File: config.mk
export PLATFORM = ihp-sg13g2
export DESIGN_NAME = key_event_decoder_flat
export DESIGN_NICKNAME = d
export VERILOG_FILES = /design/src/rtl/key_event_decoder_if.sv /design/src/rtl/key_event_decoder.sv /design/src/flat_wrapper.sv
export SDC_FILE = /design/constraint.sdc
export NUM_CORES = 1
export LEC_CHECK = 0
export BUFFER_PORTS_ARGS = -buffer_cell sg13g2_buf_2
export CELL_PAD_IN_SITES_DETAIL_PLACEMENT = 1
export CELL_PAD_IN_SITES_GLOBAL_PLACEMENT = 1
export CORE_ASPECT_RATIO = 1.1
export CORE_MARGIN = 22
export CORE_UTILIZATION = 45
export DETAILED_ROUTE_END_ITERATION = 7
export GPL_TIMING_DRIVEN = 0
export PLACE_DENSITY_LB_ADDON = 0.08
export RECOVER_POWER = 50
export SLEW_MARGIN = 10
export SYNTH_ARGS = -nofsm -noshare
export SYNTH_HDL_FRONTEND = slang
export SYNTH_SLANG_ARGS = --single-unit
File: constraint.sdc
create_clock -name key_clk -period 1.3 [get_ports key_clk]
set_input_delay 0.13 -clock key_clk [delete_from_list [all_inputs] [get_ports key_clk]]
set_output_delay 0.13 -clock key_clk [all_outputs]
set_load 0.01 [all_outputs]
File: src/rtl/key_event_decoder_if.sv
// Key event bus: debounced strobe/level from the debouncer into the decoder,
// classified gesture pulses and the held level back out to the control logic.
interface key_event_decoder_if;
  logic key_flag;
  logic key_value;
  logic short_press;
  logic double_click;
  logic long_press;
  logic repeat_pulse;
  logic key_held;

  // Debouncer side: drives the strobe/level pair, observes the events.
  modport master (
    output key_flag,
    output key_value,
    input  short_press,
    input  double_click,
    input  long_press,
    input  repeat_pulse,
    input  key_held
  );

  // Decoder side.
  modport slave (
    input  key_flag,
    input  key_value,
    output short_press,
    output double_click,
    output long_press,
    output repeat_pulse,
    output key_held
  );
endinterface

File: src/rtl/key_event_decoder.sv
// Key gesture classifier: turns the debounced key strobe/level into one-cycle
// short press, double click, long press and auto-repeat pulses, plus a held
// level. All outputs are registered; at most one pulse per cycle.
module key_event_decoder #(
  parameter int unsigned CNT_W      = 32,
  parameter int unsigned LONG_CNT   = 50_000_000,
  parameter int unsigned DCLICK_CNT = 15_000_000,
  parameter int unsigned REPEAT_CNT = 10_000_000
) (
  input  logic                 key_clk,
  input  logic                 key_rst_n,
  key_event_decoder_if.slave   key_bus
);

  typedef enum logic [2:0] {
    ST_IDLE   = 3'd0,
    ST_PRESS1 = 3'd1,
    ST_WAIT2  = 3'd2,
    ST_PRESS2 = 3'd3,
    ST_LONG   = 3'd4
  } state_t;

  localparam logic [CNT_W-1:0] LONG_TERM   = CNT_W'(LONG_CNT - 1);
  localparam logic [CNT_W-1:0] DCLICK_TERM = CNT_W'(DCLICK_CNT - 1);
  localparam logic [CNT_W-1:0] REPEAT_TERM = CNT_W'(REPEAT_CNT - 1);

  state_t           state;
  state_t           state_next;
  logic [CNT_W-1:0] cnt;
  logic [CNT_W-1:0] cnt_next;
  logic             cnt_clr;
  logic             cnt_run;
  logic             pressed_q;
  logic             press_ev;
  logic             release_ev;

  logic             short_next;
  logic             double_next;
  logic             long_next;
  logic             repeat_next;

  logic             short_q;
  logic             double_q;
  logic             long_q;
  logic             repeat_q;

  // A strobe only counts when it changes the tracked level; a strobe that
  // repeats the current level is a settled bounce and is ignored.
  assign press_ev   = key_bus.key_flag & ~key_bus.key_value & ~pressed_q;
  assign release_ev = key_bus.key_flag &  key_bus.key_value &  pressed_q;

  // Tracked debounced level.
  always_ff @(posedge key_clk) begin
    if (!key_rst_n) begin
      pressed_q <= 1'b0;
    end else if (press_ev) begin
      pressed_q <= 1'b1;
    end else if (release_ev) begin
      pressed_q <= 1'b0;
    end
  end

  // State and interval counter registers.
  always_ff @(posedge key_clk) begin
    if (!key_rst_n) begin
      state <= ST_IDLE;
      cnt   <= '0;
    end else begin
      state <= state_next;
      cnt   <= cnt_next;
    end
  end

  // Next-state, counter control and pulse decode; key events take priority
  // over terminal counts so at most one pulse is produced per cycle.
  always_comb begin
    state_next  = state;
    cnt_clr     = 1'b0;
    cnt_run     = 1'b0;
    short_next  = 1'b0;
    double_next = 1'b0;
    long_next   = 1'b0;
    repeat_next = 1'b0;

    case (state)
      ST_IDLE: begin
        if (press_ev) begin
          state_next = ST_PRESS1;
        end
      end

      ST_PRESS1: begin
        cnt_run = 1'b1;
        if (release_ev) begin
          state_next = ST_WAIT2;
        end else if (cnt == LONG_TERM) begin
          state_next = ST_LONG;
          long_next  = 1'b1;
        end
      end

      ST_WAIT2: begin
        cnt_run = 1'b1;
        if (press_ev) begin
          state_next  = ST_PRESS2;
          double_next = 1'b1;
        end else if (cnt == DCLICK_TERM) begin
          state_next = ST_IDLE;
          short_next = 1'b1;
        end
      end

      ST_PRESS2: begin
        if (release_ev) begin
          state_next = ST_IDLE;
        end
      end

      ST_LONG: begin
        cnt_run = 1'b1;
        if (release_ev) begin
          state_next = ST_IDLE;
        end else if (cnt == REPEAT_TERM) begin
          repeat_next = 1'b1;
          cnt_clr     = 1'b1;
        end
      end

      default: begin
        state_next = ST_IDLE;
      end
    endcase

    if (state_next != state) begin
      cnt_clr = 1'b1;
    end

    if (cnt_clr) begin
      cnt_next = '0;
    end else if (cnt_run) begin
      cnt_next = cnt + 1'b1;
    end else begin
      cnt_next = cnt;
    end
  end

  // Registered event pulses.
  always_ff @(posedge key_clk) begin
    if (!key_rst_n) begin
      short_q  <= 1'b0;
      double_q <= 1'b0;
      long_q   <= 1'b0;
      repeat_q <= 1'b0;
    end else begin
      short_q  <= short_next;
      double_q <= double_next;
      long_q   <= long_next;
      repeat_q <= repeat_next;
    end
  end

  assign key_bus.short_press  = short_q;
  assign key_bus.double_click = double_q;
  assign key_bus.long_press   = long_q;
  assign key_bus.repeat_pulse = repeat_q;
  assign key_bus.key_held     = pressed_q;

  // Structural invariants: one pulse at most, counter bounded by the active
  // state's terminal count, and the held level consistent with the state.
  a_one_pulse : assert property (@(posedge key_clk) disable iff (!key_rst_n)
    $onehot0({short_q, double_q, long_q, repeat_q}));

  a_cnt_press1 : assert property (@(posedge key_clk) disable iff (!key_rst_n)
    (state == ST_PRESS1) |-> (cnt <= LONG_TERM));

  a_cnt_wait2 : assert property (@(posedge key_clk) disable iff (!key_rst_n)
    (state == ST_WAIT2) |-> (cnt <= DCLICK_TERM));

  a_cnt_long : assert property (@(posedge key_clk) disable iff (!key_rst_n)
    (state == ST_LONG) |-> (cnt <= REPEAT_TERM));

  a_cnt_idle : assert property (@(posedge key_clk) disable iff (!key_rst_n)
    (state == ST_IDLE || state == ST_PRESS2) |-> (cnt == '0));

  a_held_state : assert property (@(posedge key_clk) disable iff (!key_rst_n)
    pressed_q == (state == ST_PRESS1 || state == ST_PRESS2 || state == ST_LONG));

endmodule

File: src/flat_wrapper.sv
// flat-port wrapper written by rule: the top's interface ports become plain ports
module key_event_decoder_flat 
#(
  parameter int unsigned CNT_W      = 32,
  parameter int unsigned LONG_CNT   = 50_000_000,
  parameter int unsigned DCLICK_CNT = 15_000_000,
  parameter int unsigned REPEAT_CNT = 10_000_000
)
  (key_clk, key_rst_n, key_bus_key_flag, key_bus_key_value, key_bus_short_press, key_bus_double_click, key_bus_long_press, key_bus_repeat_pulse, key_bus_key_held);
  key_event_decoder_if key_bus_i ();
  input  logic key_clk;
  input  logic key_rst_n;
  input wire logic [$bits(key_bus_i.key_flag)-1:0] key_bus_key_flag;
  input wire logic [$bits(key_bus_i.key_value)-1:0] key_bus_key_value;
  output wire logic [$bits(key_bus_i.short_press)-1:0] key_bus_short_press;
  output wire logic [$bits(key_bus_i.double_click)-1:0] key_bus_double_click;
  output wire logic [$bits(key_bus_i.long_press)-1:0] key_bus_long_press;
  output wire logic [$bits(key_bus_i.repeat_pulse)-1:0] key_bus_repeat_pulse;
  output wire logic [$bits(key_bus_i.key_held)-1:0] key_bus_key_held;
  assign key_bus_i.key_flag = key_bus_key_flag;
  assign key_bus_i.key_value = key_bus_key_value;
  assign key_bus_short_press = key_bus_i.short_press;
  assign key_bus_double_click = key_bus_i.double_click;
  assign key_bus_long_press = key_bus_i.long_press;
  assign key_bus_repeat_pulse = key_bus_i.repeat_pulse;
  assign key_bus_key_held = key_bus_i.key_held;
  key_event_decoder #(.CNT_W(CNT_W), .LONG_CNT(LONG_CNT), .DCLICK_CNT(DCLICK_CNT), .REPEAT_CNT(REPEAT_CNT)) u_core (.key_clk(key_clk), .key_rst_n(key_rst_n), .key_bus(key_bus_i));
endmodule
File: ihp-sg13g2_excerpts/config.mk
# From ihp-sg13g2/config.mk (excerpt)
# The design's config.mk overrides what is set with ?=.
export DONT_USE_CELLS += \
sg13g2_lgcp_1 \
sg13g2_sighold \
sg13g2_slgcp_1 \
sg13g2_dfrbp_2
export CORE_MARGIN ?= 17.5
export PLACE_DENSITY ?= 0.65
export MIN_ROUTING_LAYER    ?= Metal2
export MAX_ROUTING_LAYER    ?= Metal5
File: ihp-sg13g2_excerpts/tech.lef
# From ihp-sg13g2/lef/sg13g2_tech.lef (excerpt)
LAYER Metal2
  TYPE ROUTING ;
  DIRECTION VERTICAL ;
  PITCH 0.48 ;
  WIDTH 0.20 ;
END Metal2
LAYER Metal3
  TYPE ROUTING ;
  DIRECTION HORIZONTAL ;
  PITCH 0.42 ;
  WIDTH 0.20 ;
END Metal3
LAYER Metal4
  TYPE ROUTING ;
  DIRECTION VERTICAL ;
  PITCH 0.48 ;
  WIDTH 0.20 ;
END Metal4
LAYER Metal5
  TYPE ROUTING ;
  DIRECTION HORIZONTAL ;
  PITCH 0.42 ;
  WIDTH 0.20 ;
END Metal5
# From ihp-sg13g2/lef/sg13g2_stdcell.lef (excerpt)
SITE CoreSite
  CLASS CORE ;
  SIZE 0.48 BY 3.78 ;
END CoreSite
File: ihp-sg13g2_excerpts/setRC.tcl
# From ihp-sg13g2/setRC.tcl (excerpt)
# kohm/um and pF/um, for estimates until the routed wires are extracted.
set_layer_rc -layer Metal2 -resistance 2.53519E-03 -capacitance 1.69121E-04
set_layer_rc -layer Metal3 -resistance 1.54329E-03 -capacitance 1.82832E-04
set_layer_rc -layer Metal4 -resistance 6.31424E-04 -capacitance 1.66454E-04
set_layer_rc -layer Metal5 -resistance 6.84051E-04 -capacitance 8.57431E-05
set_wire_rc -signal -resistance 2.07259E-03 -capacitance 1.73072E-04
set_wire_rc -clock -resistance 2.48603E-03 -capacitance 1.44812E-04
File: ihp-sg13g2_excerpts/cells.lib
/* An excerpt, not the whole library; the values are those that the flow read. Cells: for some kinds
   of gate, the type with the most total area after synthesis of run 1. Some cells of the worst
   setup path after synthesis of run 1 are included. Delay tables are given for some arcs of that
   path. The other tables are samples, cut to their first index points. Other cells, attributes and
   tables are omitted. */
/* ihp-sg13g2/lib/sg13g2_stdcell_typ_1p20V_25C.lib */
library (sg13g2_stdcell_typ_1p20V_25C) {
  delay_model : table_lookup;
  capacitive_load_unit (1,pf);
  leakage_power_unit : "1pW";
  time_unit : "1ns";
  voltage_unit : "1V";
  nom_temperature : 25;
  nom_voltage : 1.2;
  operating_conditions (sg13g2_stdcell_typ_1p20V_25C) {
    process : 1;
    temperature : 25;
    voltage : 1.2;
  }
  lu_table_template (TIMING_DELAY_7x7ds1) {
    variable_1 : input_net_transition;
    variable_2 : total_output_net_capacitance;
  }
  power_lut_template (passive_POWER_7x1ds1) {
    variable_1 : input_transition_time;
  }
  cell (sg13g2_and3_2) {
    area : 12.7008;
    pin (X) {
      direction : "output";
      function : "(A*B*C)";
      max_capacitance : 0.6;
      timing () {
        related_pin : "B";
        timing_sense : positive_unate;
        timing_type : combinational;
        cell_rise (TIMING_DELAY_7x7ds1) {
          index_1 ("0.0186, 0.0966, 0.174, 0.3294, 0.6408, 1.263, 2.5074");
          index_2 ("0.001, 0.0468, 0.078, 0.1296, 0.216, 0.36, 0.6");
          values ( \
            "0.121094, 0.210044, 0.255274, 0.32805, 0.448608, 0.648675, 0.982184", \
            "0.153584, 0.242931, 0.288392, 0.361214, 0.481827, 0.681967, 1.01656", \
            "0.179479, 0.270298, 0.315952, 0.388795, 0.509439, 0.709676, 1.04321", \
            "0.220003, 0.314374, 0.360346, 0.433504, 0.554166, 0.754666, 1.08818", \
            "0.280307, 0.381701, 0.428512, 0.500585, 0.62096, 0.820976, 1.15489", \
            "0.364509, 0.480918, 0.528895, 0.600924, 0.720674, 0.920686, 1.25366", \
            "0.480071, 0.618376, 0.672422, 0.747682, 0.869313, 1.06818, 1.39952" \
          );
        }
      }
    }
    pin (A) {
      direction : "input";
      capacitance : 0.00255446;
    }
    pin (B) {
      direction : "input";
      capacitance : 0.00252396;
    }
    pin (C) {
      direction : "input";
      capacitance : 0.00252784;
    }
  }
  cell (sg13g2_dfrbpq_1) {
    area : 48.9888;
    cell_leakage_power : 510.516;
    pin (Q) {
      direction : "output";
      function : "IQ";
      max_capacitance : 0.3;
      timing () {
        related_pin : "CLK";
        timing_sense : non_unate;
        timing_type : rising_edge;
        cell_rise (TIMING_DELAY_7x7ds1) {
          index_1 ("0.0186, 0.0966, 0.174, 0.3294, 0.6408, 1.263, 2.5074");
          index_2 ("0.001, 0.0234, 0.039, 0.0648, 0.108, 0.18, 0.3");
          values ( \
            "0.156312, 0.221556, 0.264872, 0.336742, 0.456284, 0.655461, 0.98727", \
            "0.193883, 0.259702, 0.303134, 0.374646, 0.494267, 0.693571, 1.02603", \
            "0.219552, 0.28525, 0.328671, 0.400172, 0.519756, 0.718981, 1.05283", \
            "0.258003, 0.323679, 0.367198, 0.438686, 0.558207, 0.75734, 1.0894", \
            "0.313349, 0.378983, 0.422406, 0.494019, 0.613563, 0.812697, 1.14462", \
            "0.389671, 0.455303, 0.498808, 0.570266, 0.689911, 0.889149, 1.22102", \
            "0.492522, 0.55849, 0.601935, 0.673454, 0.793027, 0.992345, 1.32417" \
          );
        }
      }
    }
    pin (CLK) {
      direction : "input";
      capacitance : 0.00276968;
      internal_power () {
        rise_power (passive_POWER_7x1ds1) {
          index_1 ("0.0186, 0.0966");
          values ( \
            "0.0110468, 0.0106605" \
          );
        }
      }
    }
    pin (D) {
      direction : "input";
      capacitance : 0.00141962;
    }
    pin (RESET_B) {
      direction : "input";
      capacitance : 0.00508666;
    }
    ff (IQ,IQN) {
      clear : "RESET_B'";
      clocked_on : "CLK";
      next_state : "D";
    }
  }
  cell (sg13g2_nor4_1) {
    area : 10.8864;
    cell_leakage_power : 99.7618;
    pin (Y) {
      direction : "output";
      function : "!(A+B+C+D)";
      max_capacitance : 0.3;
    }
    pin (A) {
      direction : "input";
      capacitance : 0.00298675;
    }
    pin (B) {
      direction : "input";
      capacitance : 0.003003;
    }
    pin (C) {
      direction : "input";
      capacitance : 0.00297233;
    }
    pin (D) {
      direction : "input";
      capacitance : 0.00283259;
    }
  }
  cell (sg13g2_xnor2_1) {
    area : 14.5152;
    cell_leakage_power : 194.767;
    pin (Y) {
      direction : "output";
      function : "!(A^B)";
      max_capacitance : 0.3;
    }
    pin (A) {
      direction : "input";
      capacitance : 0.00562179;
    }
    pin (B) {
      direction : "input";
      capacitance : 0.00508831;
    }
  }
}
Word-level counts from Yosys, hierarchy flattened

Cells that the tools add are included.

Bits in registers: 40
Logic and storage cells: 50
Input port bits: 4
Output and inout port bits: 5

Mux-type cells: 17
Add/sub/neg operators: 1
Equality and inequality tests: 8
Reduce and logical (&&, ||, !) cells: 8
Bitwise operators: 9

Operators with widths:

| cell                                                                     | number |
|---|---|
| 32-bit by 24-bit equality test with 1-bit output (second input constant) | 2 |
| 32-bit by 1-bit adder with 32-bit output (second input constant)         | 1 |
| 32-bit by 26-bit equality test with 1-bit output (second input constant) | 1 |
| 3-bit two-way mux                                                        | 6 |
| 3-bit case mux with 4 select lines                                       | 1 |
| 1-bit two-way mux                                                        | 10 |
| 3-bit OR reduction                                                       | 3 |
| 3-bit by 2-bit equality test with 1-bit output (second input constant)   | 2 |
| 1-bit inverter                                                           | 5 |
| 1-bit bitwise AND                                                        | 4 |
| 2-bit OR reduction                                                       | 2 |
| 3-bit by 1-bit equality test with 1-bit output (second input constant)   | 1 |
| 3-bit equality test (second input constant)                              | 1 |
| 3-bit zero test                                                          | 1 |
| 3-bit inequality test                                                    | 1 |
| 2-bit AND reduction                                                      | 1 |
| 2-bit nonzero test                                                       | 1 |

Logic depth before layout (Yosys ltp)

Gate-level depths: netlist of run 1.

Depth in word-level cells: 8
Gate-level depth with buffers: 8
Depth with buffers taken out: 5

Worst setup path after synthesis of run 1

Ideal clock, no wire load.

Kind: register to register
Start: reg u_core.cnt[21]
End: reg u_core.cnt[0]
Required time: 1.171 ns
Buffers on the path: 1
Clock period less this slack: 1.364 ns
Stages on the path, launching flop included: 7
Path slack: -0.064 ns
Setup time: 0.129 ns
Arrival: 1.236 ns
Cells stage by stage: dfrbpq_1 -> and3_2 -> and4_2 -> nand4_1 -> nor4_2 -> buf_8 -> nor4_1

Longest elaborated chain between the ends: 7
Elaborated cells between the ends (all ways): 14
Classes of those cells: 4 x eq/ne; 9 x mux; 1 x reduce/logical

Ends and longest elaborated chain:

| what                                                                                                                        | line                                              | source |
|---|---|---|
| start: declaration                                                                                                          | key_event_decoder.sv:29                           | `logic [CNT_W-1:0] cnt;` |
| start signal: assignment                                                                                                    | key_event_decoder.sv:70                           | `cnt <= cnt_next;` |
| 32-bit by 26-bit equality test with 1-bit output / 32-bit by 24-bit equality test with 1-bit output (equally long branches) | key_event_decoder.sv:96, key_event_decoder.sv:107 |  |
| 3-bit two-way mux, on equally long branches                                                                                 | key_event_decoder.sv:96, key_event_decoder.sv:107 |  |
| 3-bit two-way mux, on equally long branches                                                                                 | key_event_decoder.sv:94, key_event_decoder.sv:104 |  |
| 3-bit case mux with 4 select lines                                                                                          | key_event_decoder.sv:85                           | `case (state)` |
| 3-bit inequality test                                                                                                       | key_event_decoder.sv:134                          | `if (state_next != state) begin` |
| 1-bit two-way mux (*)                                                                                                       | key_event_decoder.sv:134                          |  |
| 2-bit OR reduction (no line) (*)                                                                                            | --                                                |  |

Every way passes the cells marked *; elsewhere a longest branch is shown, timed or not.
A chain may end at the register's enable or synchronous reset.

Final worst setup path of run 1

Start: reg u_core.cnt[10]
End: reg u_core.repeat_q (netlist: u_core.key_bus.repeat_pulse)

Longest elaborated chain between the ends: 4

Ends and longest elaborated chain:

| what                                             | line                     | source |
|---|---|---|
| 32-bit by 24-bit equality test with 1-bit output | key_event_decoder.sv:123 | `end else if (cnt == REPEAT_TERM) begin` |
| 1-bit two-way mux                                | key_event_decoder.sv:123 |  |
| 1-bit two-way mux                                | key_event_decoder.sv:121 | `if (release_ev) begin` |
| 1-bit two-way mux                                | --                       |  |
| end signal: assignment                           | key_event_decoder.sv:158 | `repeat_q <= repeat_next;` |
| end: declaration                                 | key_event_decoder.sv:45  | `logic repeat_q;` |

Every way passes these cells.

The excerpt's cells in the synthesized netlist of run 1

Instances and area:

| library cell     | number | area (µm²) |
|---|---|---|
| dfrbpq_1         | 40     | 1959.6 |
| nor4_1           | 51     | 555.2 |
| xnor2_1          | 32     | 464.5 |
| and3_2           | 1      | 12.7 |
| other types (25) | 147    | 1400.7 |
| all cells        | 271    | 4392.6 |

Slew, load and delay along the worst setup path after synthesis of run 1

Ideal clock, no wire load.

Kind: register to register
Clock arrival at the launching flip-flop: 0.0000 ns

Arc by arc:

| library cell | timing arc | edges        | input transition (ns) | load (pF) | cell delay (ns) |
|---|---|---|---|---|---|
| dfrbpq_1     | CLK to Q   | rise to rise | 0.0000                | 0.0167    | 0.1930 |
| and3_2       | B to X     | rise to rise | 0.0775                | 0.0117    | 0.1665 |
| and4_2       | C to X     | rise to rise | 0.0509                | 0.0119    | 0.1997 |
| nand4_1      | B to Y     | rise to fall | 0.0596                | 0.0089    | 0.1489 |
| nor4_2       | C to Y     | fall to rise | 0.1428                | 0.0321    | 0.3166 |
| buf_8        | A to X     | rise to rise | 0.3292                | 0.0354    | 0.1686 |
| nor4_1       | B to Y     | rise to fall | 0.0446                | 0.0014    | 0.0422 |

Arrival: 1.2356 ns
Required time: 1.1712 ns
Path slack: -0.0643 ns

==> flow_summary.ini, run 1 <==
[worst_setup_path]
rr_worst_depth = 12
r2r_end = u_core.key_bus.repeat_pulse
critPathLaunchType = flop
r2r_slack_ps = -240
crit_path_end_kind = flop
cp_data_required_time_ps = 1420
critPathKind = flop to flop
reg2reg_from = u_core.cnt[10]
cp_max_fo = 3
crit_arrival_ps = 1660

[cts]
clock-root-buffer = buf_4
cts.clk_slew.worst_paths_ps = 50
cts_buffer_depth = 2
cts.sinks = 40
numCtsBuffers = 9
insertion_delay_ps = 240
cts_tree = done
cts_max_level = 3

[timing]
worst_pin_slew_ps = 290
finalClockSkew_ps = 7.57
finalCritPeriodShare_pct = 118
setup_tns_ps = -6490
period_needed_ps = 1540
timing.slew.headroom_pct = 88.4
slew_violations = 0
max_freq_mhz = 650
hold_violations = 0
setup_viol = 36
holdWs_ps = 118
drv_fanout = 0
rsz0062_at_grt = yes
setup_slack_ps = -239

[floorplan]
taps = 0
die_area_mm2 = 0.0204
die_h_um = 148
core_mm2 = 0.00960
fp-row-count = 27
ios = 9
dieWidth_um = 138
start_util_pct = 45.7

[global_routing]
overflow = 0
antenna_found_initial = 0
grt_pass1_vias = 2830
grt_max_degree = 9
grt_first_pass_wirelength_mm = 21.2
track_usage_pct = 9.68

[finish]
antennaDiodeCount = 0
final_core_util_pct = 73.8
seq_area_mm2 = 0.00200
fin_nets = 434
multi_input_area_mm2 = 0.00274
area_growth_pct = 61.3
drive_above_1_share_pct = 38.2
fillCellCount = 563

[pwr]
power_leakage_nw = 163
vdd_drop_max_uv = 4130
total_power_mw = 2.63
power.density_mw_per_mm2 = 371

[detailed_routing]
postRouteWirelength_mm = 16.8
dr_total_vias = 3074
first_iter_violations = 389
viasPerCell = 7.07
first_pass_iters = 5
wl_per_cell_um = 38.6
drc = 0
ant_nets = 0

[synth]
ys_ff_latch = 40
postSynthAreaPerCell_um2 = 16.2
netlist_area_mm2 = 0.00439
ys_warn_count = 1
ys_top_cells_by_area = dfrbpq_1 45%, nor4_1 13%, xnor2_1 11%
synth_top_cell_by_area = dfrbpq_1
synth_cell_types = 29
yosysSeqAreaShare_pct = 44.6
synth_top_area_share_pct = 44.6
synthCells = 271

[worst_hold_path]
whs_path_depth = 2
holdPathEnd = u_core.key_bus.double_click
min_from = key_bus_key_flag
min_path_type = input port to flop

[outcome]
outcome = complete, but fails checks
violations = negative setup slack

[placement]
place_hpwl_mm = 7.14
port_buffers = 8
place_congestion = 0.487

[run]
drv_cap = 0
layer usage:
layer / vias to the layer above / wire length (um) / part of all wire [%] / track usage, %
Metal1: 1304 / - / - / -
Metal2: 1532 / 8760 / 52 / 29.0
Metal3: 230 / 5990 / 36 / 11.4
Metal4: 8 / 1950 / 12 / 0.932
Metal5: - / 79 / 0.47 / 0
where the power goes:
group | internal [mW] | total [mW] | switching [mW]
logic | 0.101 | 0.281 | 0.181
clock network | 0.315 | 0.655 | 0.340
registers | 1.68 | 1.69 | 0.00980
total | 2.10 | 2.63 | 0.531
flip-flops by register name, indices dropped and copies added (netlist names):
| signal | flops |
|---|---|
| u_core.key_bus.long_press | 1 |
| u_core.key_bus.repeat_pulse | 1 |
| u_core.key_bus.key_held | 1 |
| u_core.cnt | 32 |
| u_core.key_bus.double_click | 1 |
| u_core.state | 3 |
| u_core.key_bus.short_press | 1 |
per-stage QoR:
step | std cells | instance area [um2] | worst slack, ps
finish | 435 | 7090 | -239
global route | 435 | 7090 | -289
CTS | 416 | 6600 | -63.8
detailed placement | 335 | 4870 | -514
global placement | 318 | 4750 | -281
floorplan | 310 | 4680 | 7.02
cell type report:
class	count	area share [%]
clock buffers	16	2.56
tie cells	40	4.10
inverters	15	1.15
plain buffers	20	5.38
multi-input cells	194	38.7
repair buffers	110	20.0
flip-flops and latches	40	28.2
worst max-delay path, stage by stage, from the launching register on:
cell      delay (ps)
dfrbpq_2         200
buf_2             90
nand2_1          140
nor4_2           170
nand4_1          190
buf_1            130
buf_1             70
buf_1             80
buf_1             70
buf_2             80
buf_8             70
buf_8             70
nor3_2            50
cells in the mapped netlist:
| cell type | n |
|---|---|
| nor4_1 | 51 |
| dfrbpq_1 | 40 |
| xnor2_1 | 32 |
| nand2_1 | 18 |
| buf_1 | 16 |
| nor3_1 | 16 |
| inv_1 | 15 |
| nand4_1 | 15 |
| nor2_1 | 10 |
| nand3_1 | 8 |
| o21ai_1 | 7 |
| a21oi_1 | 5 |
| nand2b_1 | 5 |
| nor4_2 | 5 |
| or2_1 | 5 |
| and4_1 | 3 |
| buf_8 | 3 |
| or4_1 | 3 |
| and3_1 | 2 |
| buf_2 | 2 |
| or3_1 | 2 |
| a22oi_1 | 1 |
| and2_1 | 1 |
| and3_2 | 1 |
| and4_2 | 1 |
| nand3b_1 | 1 |
| nor2b_2 | 1 |
| tiehi | 1 |
| xor2_1 | 1 |
placed cells by master, fill, tap and decap left out, drive strengths merged, types with 5 or more instances in the layout:
master and n:
nor4 56, nand2b 5, or2 5, nand3 8, inv 15, nand2 18, tiehi 40, a21oi 5
nor2 10, nor3 16, o21ai 7, dfrbpq 40, xnor2 32, nand4 15, buf 146
kinds of logic (layout without fill, tap and decap cells):
group | after synthesis | in the layout | share of synthesized area, %
AO/OA/AOI/OAI | 13 | 13 | 2.73
XOR/XNOR | 33 | 33 | 10.9
buffers and inverters | 36 | 161 | 6.53
flip-flops | 40 | 40 | 44.6
other | 1 | 40 | 0.165
AND/OR/NAND/NOR | 148 | 148 | 35.1
how the worst max path moves through the flow:
stage                               from                          end  slack (ps)
after global placement    u_core.cnt[12]                u_core.cnt[2]        -280
after detailed placement  u_core.cnt[12]               u_core.cnt[30]        -510
final                     u_core.cnt[10]  u_core.key_bus.repeat_pulse        -240
after global routing      u_core.cnt[10]  u_core.key_bus.repeat_pulse        -290
after CTS                 u_core.cnt[14]               u_core.cnt[29]         -60
after floorplan           u_core.cnt[12]               u_core.cnt[24]           7
repair_timing:
item | in CTS | in global routing
pin swaps | 39 | 23
endpoints found under the setup margin | 35 | 38
resized for setup | 145 | 42
hold buffers | 0 | 0
setup buffers | 67 | 23
No activity file was read; power rests on OpenSTA's default activity.
==> inputs of run 2 (changes only) <==
--- a/config.mk
+++ b/config.mk
@@ -10,7 +10,7 @@
 export CELL_PAD_IN_SITES_GLOBAL_PLACEMENT = 1
 export CORE_ASPECT_RATIO = 1.1
 export CORE_MARGIN = 22
-export CORE_UTILIZATION = 45
+export CORE_UTILIZATION = 50
 export DETAILED_ROUTE_END_ITERATION = 7
 export GPL_TIMING_DRIVEN = 0
 export PLACE_DENSITY_LB_ADDON = 0.08
==> constraint.sdc (replaced) <==
create_clock -name key_clk -period 1.5 [get_ports key_clk]
set_input_delay 0.15 -clock key_clk [delete_from_list [all_inputs] [get_ports key_clk]]
set_output_delay 0.15 -clock key_clk [all_outputs]
set_load 0.01 [all_outputs]
==> run 2 against run 1 <==
Against the previous run: the run still ends with negative setup slack unresolved; routed wire length down 26%; total power fell by 19%; setup slack improved by 180 ps; critical path type unchanged; largest power group unchanged; die area is 7.0% lower.
==> flow_summary.ini, run 2 (same netlist as run 1, synthesis figures left out) <==
[outcome]
outcome = complete, but fails checks
violations = negative setup slack

[cts]
insertion_delay_ps = 230
cts.sinks = 40
cts_max_level = 3
cts_buffer_depth = 2
numCtsBuffers = 9
cts_tree = done
cts.clk_slew.worst_paths_ps = 50
clock-root-buffer = buf_4

[floorplan]
die_h_um = 142
dieWidth_um = 133
die_area_mm2 = 0.0190
taps = 0
core_mm2 = 0.00844
start_util_pct = 52.1
fp-row-count = 25
ios = 9

[worst_setup_path]
crit_slowest_cell = dfrbpq_2
critPathLaunchType = flop
crit_path_cell_trace = buf_1, buf_1, nand2_1, nor4_2, nand4_1, a21oi_2, buf_2, buf_4, nor4_1
cp_top_family = simple AND/OR/NAND/NOR gates
cp_max_fo = 8
slowest_delay_ps = 210
critPathKind = flop to flop
crit_arrival_ps = 1660
crit_path_end_kind = flop
path_buf_inv = 4
cp_data_required_time_ps = 1600
cp_common_cell = buf_1

[placement]
place_hpwl_mm = 7.09
place_congestion = 0.460
place_ws_ps = -299
dp_cells = 335
port_buffers = 8

[run]
drv_cap = 0

[timing]
finalClockSkew_ps = 10.7
period_needed_ps = 1560
worst_pin_slew_ps = 270
holdWs_ps = 145
finalCritPeriodShare_pct = 104
timing.slew.headroom_pct = 89.2
hold_violations = 0
rsz0062_at_grt = yes
slew_violations = 0
setup_viol = 26
setup_slack_ps = -63.5
max_freq_mhz = 640
drv_fanout = 0

[finish]
antennaDiodeCount = 0
final_common_cell = buf_1
final_core_util_pct = 68.8
largest_reg_flops = 32
fin_nets = 383
fin_cells = 377
layout_common_cells = 45 x buf_1, 40 x tiehi, 32 x xnor2_1
top_register = u_core.cnt
area_growth_pct = 32.1
top_regs = u_core.cnt x32, u_core.state x3
drive_above_1_share_pct = 24.7
fillCellCount = 543

[global_routing]
antenna_found_initial = 0
grt_first_pass_wirelength_mm = 15.6
track_usage_pct = 7.48
grt_max_degree = 9
overflow = 0
grt_pass1_vias = 2394

[pwr]
power.density_mw_per_mm2 = 368
power_leakage_nw = 149
vdd_drop_max_uv = 3520
total_power_mw = 2.13

[detailed_routing]
viasPerCell = 7.00
wl_per_cell_um = 32.7
postRouteWirelength_mm = 12.3
dr_total_vias = 2638
first_pass_iters = 4
drc = 0
ant_nets = 0
first_iter_violations = 188

[worst_hold_path]
min_path_type = input port to flop
[run 2: worst paths after layout]
kind	cells after the start	end	from	slack, ps
setup / recovery	9	u_core.cnt[29]	u_core.cnt[10]	-60
hold / removal	2	u_core.key_bus.double_click	key_bus_key_flag	140
setup reg to reg	9	u_core.cnt[29]	u_core.cnt[10]	-60
hold reg to reg	2	u_core.cnt[31]	u_core.cnt[31]	340
[run 2: what timing repair did]
action                                  in CTS  in global routing
pin swaps                                    5                 15
gates resized for setup                     38                 54
hold buffers                                 0                  0
setup buffers                               14                 24
endpoints found under the setup margin      32                 31
[run 2: through the flow]
stage                     TNS, ps  instance area, um2
after floorplan                 0                4680
after global placement      -2810                4750
after detailed placement    -7670                4870
after CTS                       0                5320
after global routing        -3290                5800
final                       -1240                5800
[run 2: cell type report]
class                      instances  area, um2  share of cell area (%)
inverter                          15       81.6                    1.41
multi-input combinational        194       2430                    41.9
tie                               40        290                    5.00
timing repair buffer              59        606                    10.4
sequential                        40       1980                    34.2
clock buffer                       9        131                    2.25
buffer                            20        283                    4.88
[run 2: power by group]
group / internal, mW / total, mW / switching, mW
registers: 1.46 / 1.47 / 0.0102
clock network: 0.220 / 0.471 / 0.251
logic: 0.0679 / 0.195 / 0.127
[run 2: routing by layer]
| metal | up-vias | routed length, um | track usage, % | part of all wire [%] |
|---|---|---|---|---|
| Metal4 | 7 | 1360 | 0.660 | 11 |
| Metal2 | 1255 | 6570 | 21.1 | 53 |
| Metal5 | - | 70 | 0 | 0.57 |
| Metal3 | 178 | 4340 | 9.78 | 35 |
| Metal1 | 1198 | - | - | - |
==> inputs of run 3 (changes only) <==
--- a/config.mk
+++ b/config.mk
@@ -15,6 +15,7 @@
 export GPL_TIMING_DRIVEN = 0
 export PLACE_DENSITY_LB_ADDON = 0.08
 export RECOVER_POWER = 50
+export SETUP_SLACK_MARGIN = 0.05
 export SLEW_MARGIN = 10
 export SYNTH_ARGS = -nofsm -noshare
 export SYNTH_HDL_FRONTEND = slang
==> run 3 against run 2 <==
Against the previous run: the flow still finishes with violations (negative setup slack); non-clock buffer count up 18; highest routed layer unchanged; critical path depth stayed put; clock power rose by 1%; sequential power hardly changed; largest cell class unchanged; critical endpoint is now u_core.cnt[17]; core utilization is 7.2 points higher.
==> flow_summary.ini, run 3 (same netlist as run 1, synthesis figures left out) <==
[outcome]
outcome = complete, but fails checks
violations = negative setup slack

[placement]
place_ws_ps = -299
place_congestion = 0.460
dp_cells = 335
dpl_cell_area_mm2 = 0.00487
port_buffers = 8
place_hpwl_mm = 7.09

[timing]
setup_slack_ps = -104
holdWs_ps = 156
setup_tns_ps = -313
period_needed_ps = 1600
finalClockSkew_ps = 6.46
drv_fanout = 0
timing.slew.headroom_pct = 90.0
rsz0062_at_grt = yes
setup_viol = 8
slew_violations = 0
worst_pin_slew_ps = 250
max_freq_mhz = 624
finalCritPeriodShare_pct = 107
hold_violations = 0

[worst_setup_path]
cp_data_required_time_ps = 1540
crit_path_end_kind = flop
cp_max_fo = 8
rr_worst_depth = 9
reg2reg_from = u_core.cnt[4]
critPathKind = flop to flop
r2r_slack_ps = -100
crit_arrival_ps = 1650
r2r_end = u_core.cnt[17]
critPathLaunchType = flop

[floorplan]
die_h_um = 142
start_util_pct = 52.1
dieWidth_um = 133
die_area_mm2 = 0.0190
fp-row-count = 25
ios = 9
taps = 0
core_mm2 = 0.00844

[global_routing]
grt_first_pass_wirelength_mm = 17.2
overflow = 0
antenna_found_initial = 0
grt_max_degree = 9
grt_pass1_vias = 2496
track_usage_pct = 8.35

[cts]
insertion_delay_ps = 230
cts_buffer_depth = 2
cts_max_level = 3
cts_tree = done
postCtsHoldBufs = 0
clock-root-buffer = buf_4
cts.sinks = 40
cts.clk_slew.worst_paths_ps = 50
numCtsBuffers = 9

[pwr]
power.density_mw_per_mm2 = 337
vdd_drop_max_uv = 4540
power_leakage_nw = 123
total_power_mw = 2.16

[worst_hold_path]
holdPathEnd = u_core.key_bus.double_click
min_path_type = input port to flop
min_from = key_bus_key_flag
whs_path_depth = 2

[detailed_routing]
dr_total_vias = 2867
postRouteWirelength_mm = 14.4
wl_metal3_mm = 5.32
first_pass_iters = 5
metal4WireLength_mm = 1.65
first_iter_violations = 363
viasPerCell = 7.26
wl_per_cell_um = 36.6
routedLengthmetal2_mm = 7.47
ant_nets = 0
drc = 0

[finish]
final_area_mm2 = 0.00641
top_regs = u_core.cnt x32, u_core.state x3
area_growth_pct = 45.8
top_register = u_core.cnt
final_core_util_pct = 75.9
largest_reg_flops = 32
antennaDiodeCount = 0
drive_above_1_share_pct = 32.2
fin_cells = 395
final_common_cell = buf_1
layout_common_cells = 59 x buf_1, 46 x nor4_2, 40 x tiehi, 32 x xnor2_1, 22 x dfrbpq_1
fin_nets = 401

[run]
drv_cap = 0
==> run 3: changes by cell type in the layout (fill, tap and decap cells not counted), sizes merged <==
cell  change
buf      +18
==> run 3: repair_timing <==
action / CTS / global route
setup buffers: 33 / 29
resized for setup: 58 / 85
setup endpoints to repair: 32 / 36
pin swaps: 13 / 52
==> run 3: cell type report <==
| class | instances | area (um2) |
|---|---|---|
| plain buffers | 20 | 350 |
| clock buffers | 9 | 131 |
| inverters | 15 | 81.6 |
| fillers | 497 | 2030 |
| repair buffers | 77 | 905 |
| tie cells | 40 | 290 |
| multi-input cells | 194 | 2660 |
| flip-flops and latches | 40 | 1990 |
==> run 3: worst max path at each step <==
| stage | slack, ps | endpoint | start | cells past startpoint |
|---|---|---|---|---|
| 2_1_floorplan | 140 | u_core.cnt[0] | u_core.cnt[21] | 6 |
| 3_3_place_gp | -100 | u_core.cnt[2] | u_core.cnt[22] | 6 |
| 6_report | -100 | u_core.cnt[17] | u_core.cnt[4] | 9 |
| 5_1_grt | -150 | u_core.cnt[17] | u_core.cnt[11] | 9 |
| 3_5_place_dp | -300 | u_core.cnt[30] | u_core.cnt[21] | 7 |
| 4_1_cts | 50 | u_core.cnt[9] | u_core.state[0] | 9 |
==> run 3: critical path, cell delays in order (launching register included) <==
cell	delay, ps
dfrbpq_2	200
nand4_1	180
buf_1	120
or4_1	240
buf_8	100
buf_16	70
buf_16	70
nor3_1	110
xnor2_1	100
nor4_1	220
==> run 3: metal layers <==
layer	global-route usage (%)	share of wire, %
Metal2	24.7	52
Metal5	0	0.042
Metal4	0.381	11
Metal3	10.3	37
==> run 3: power breakdown <==
part	switching (mW)	internal (mW)
logic	0.141	0.0721
registers	0.0107	1.46
clock network	0.255	0.220
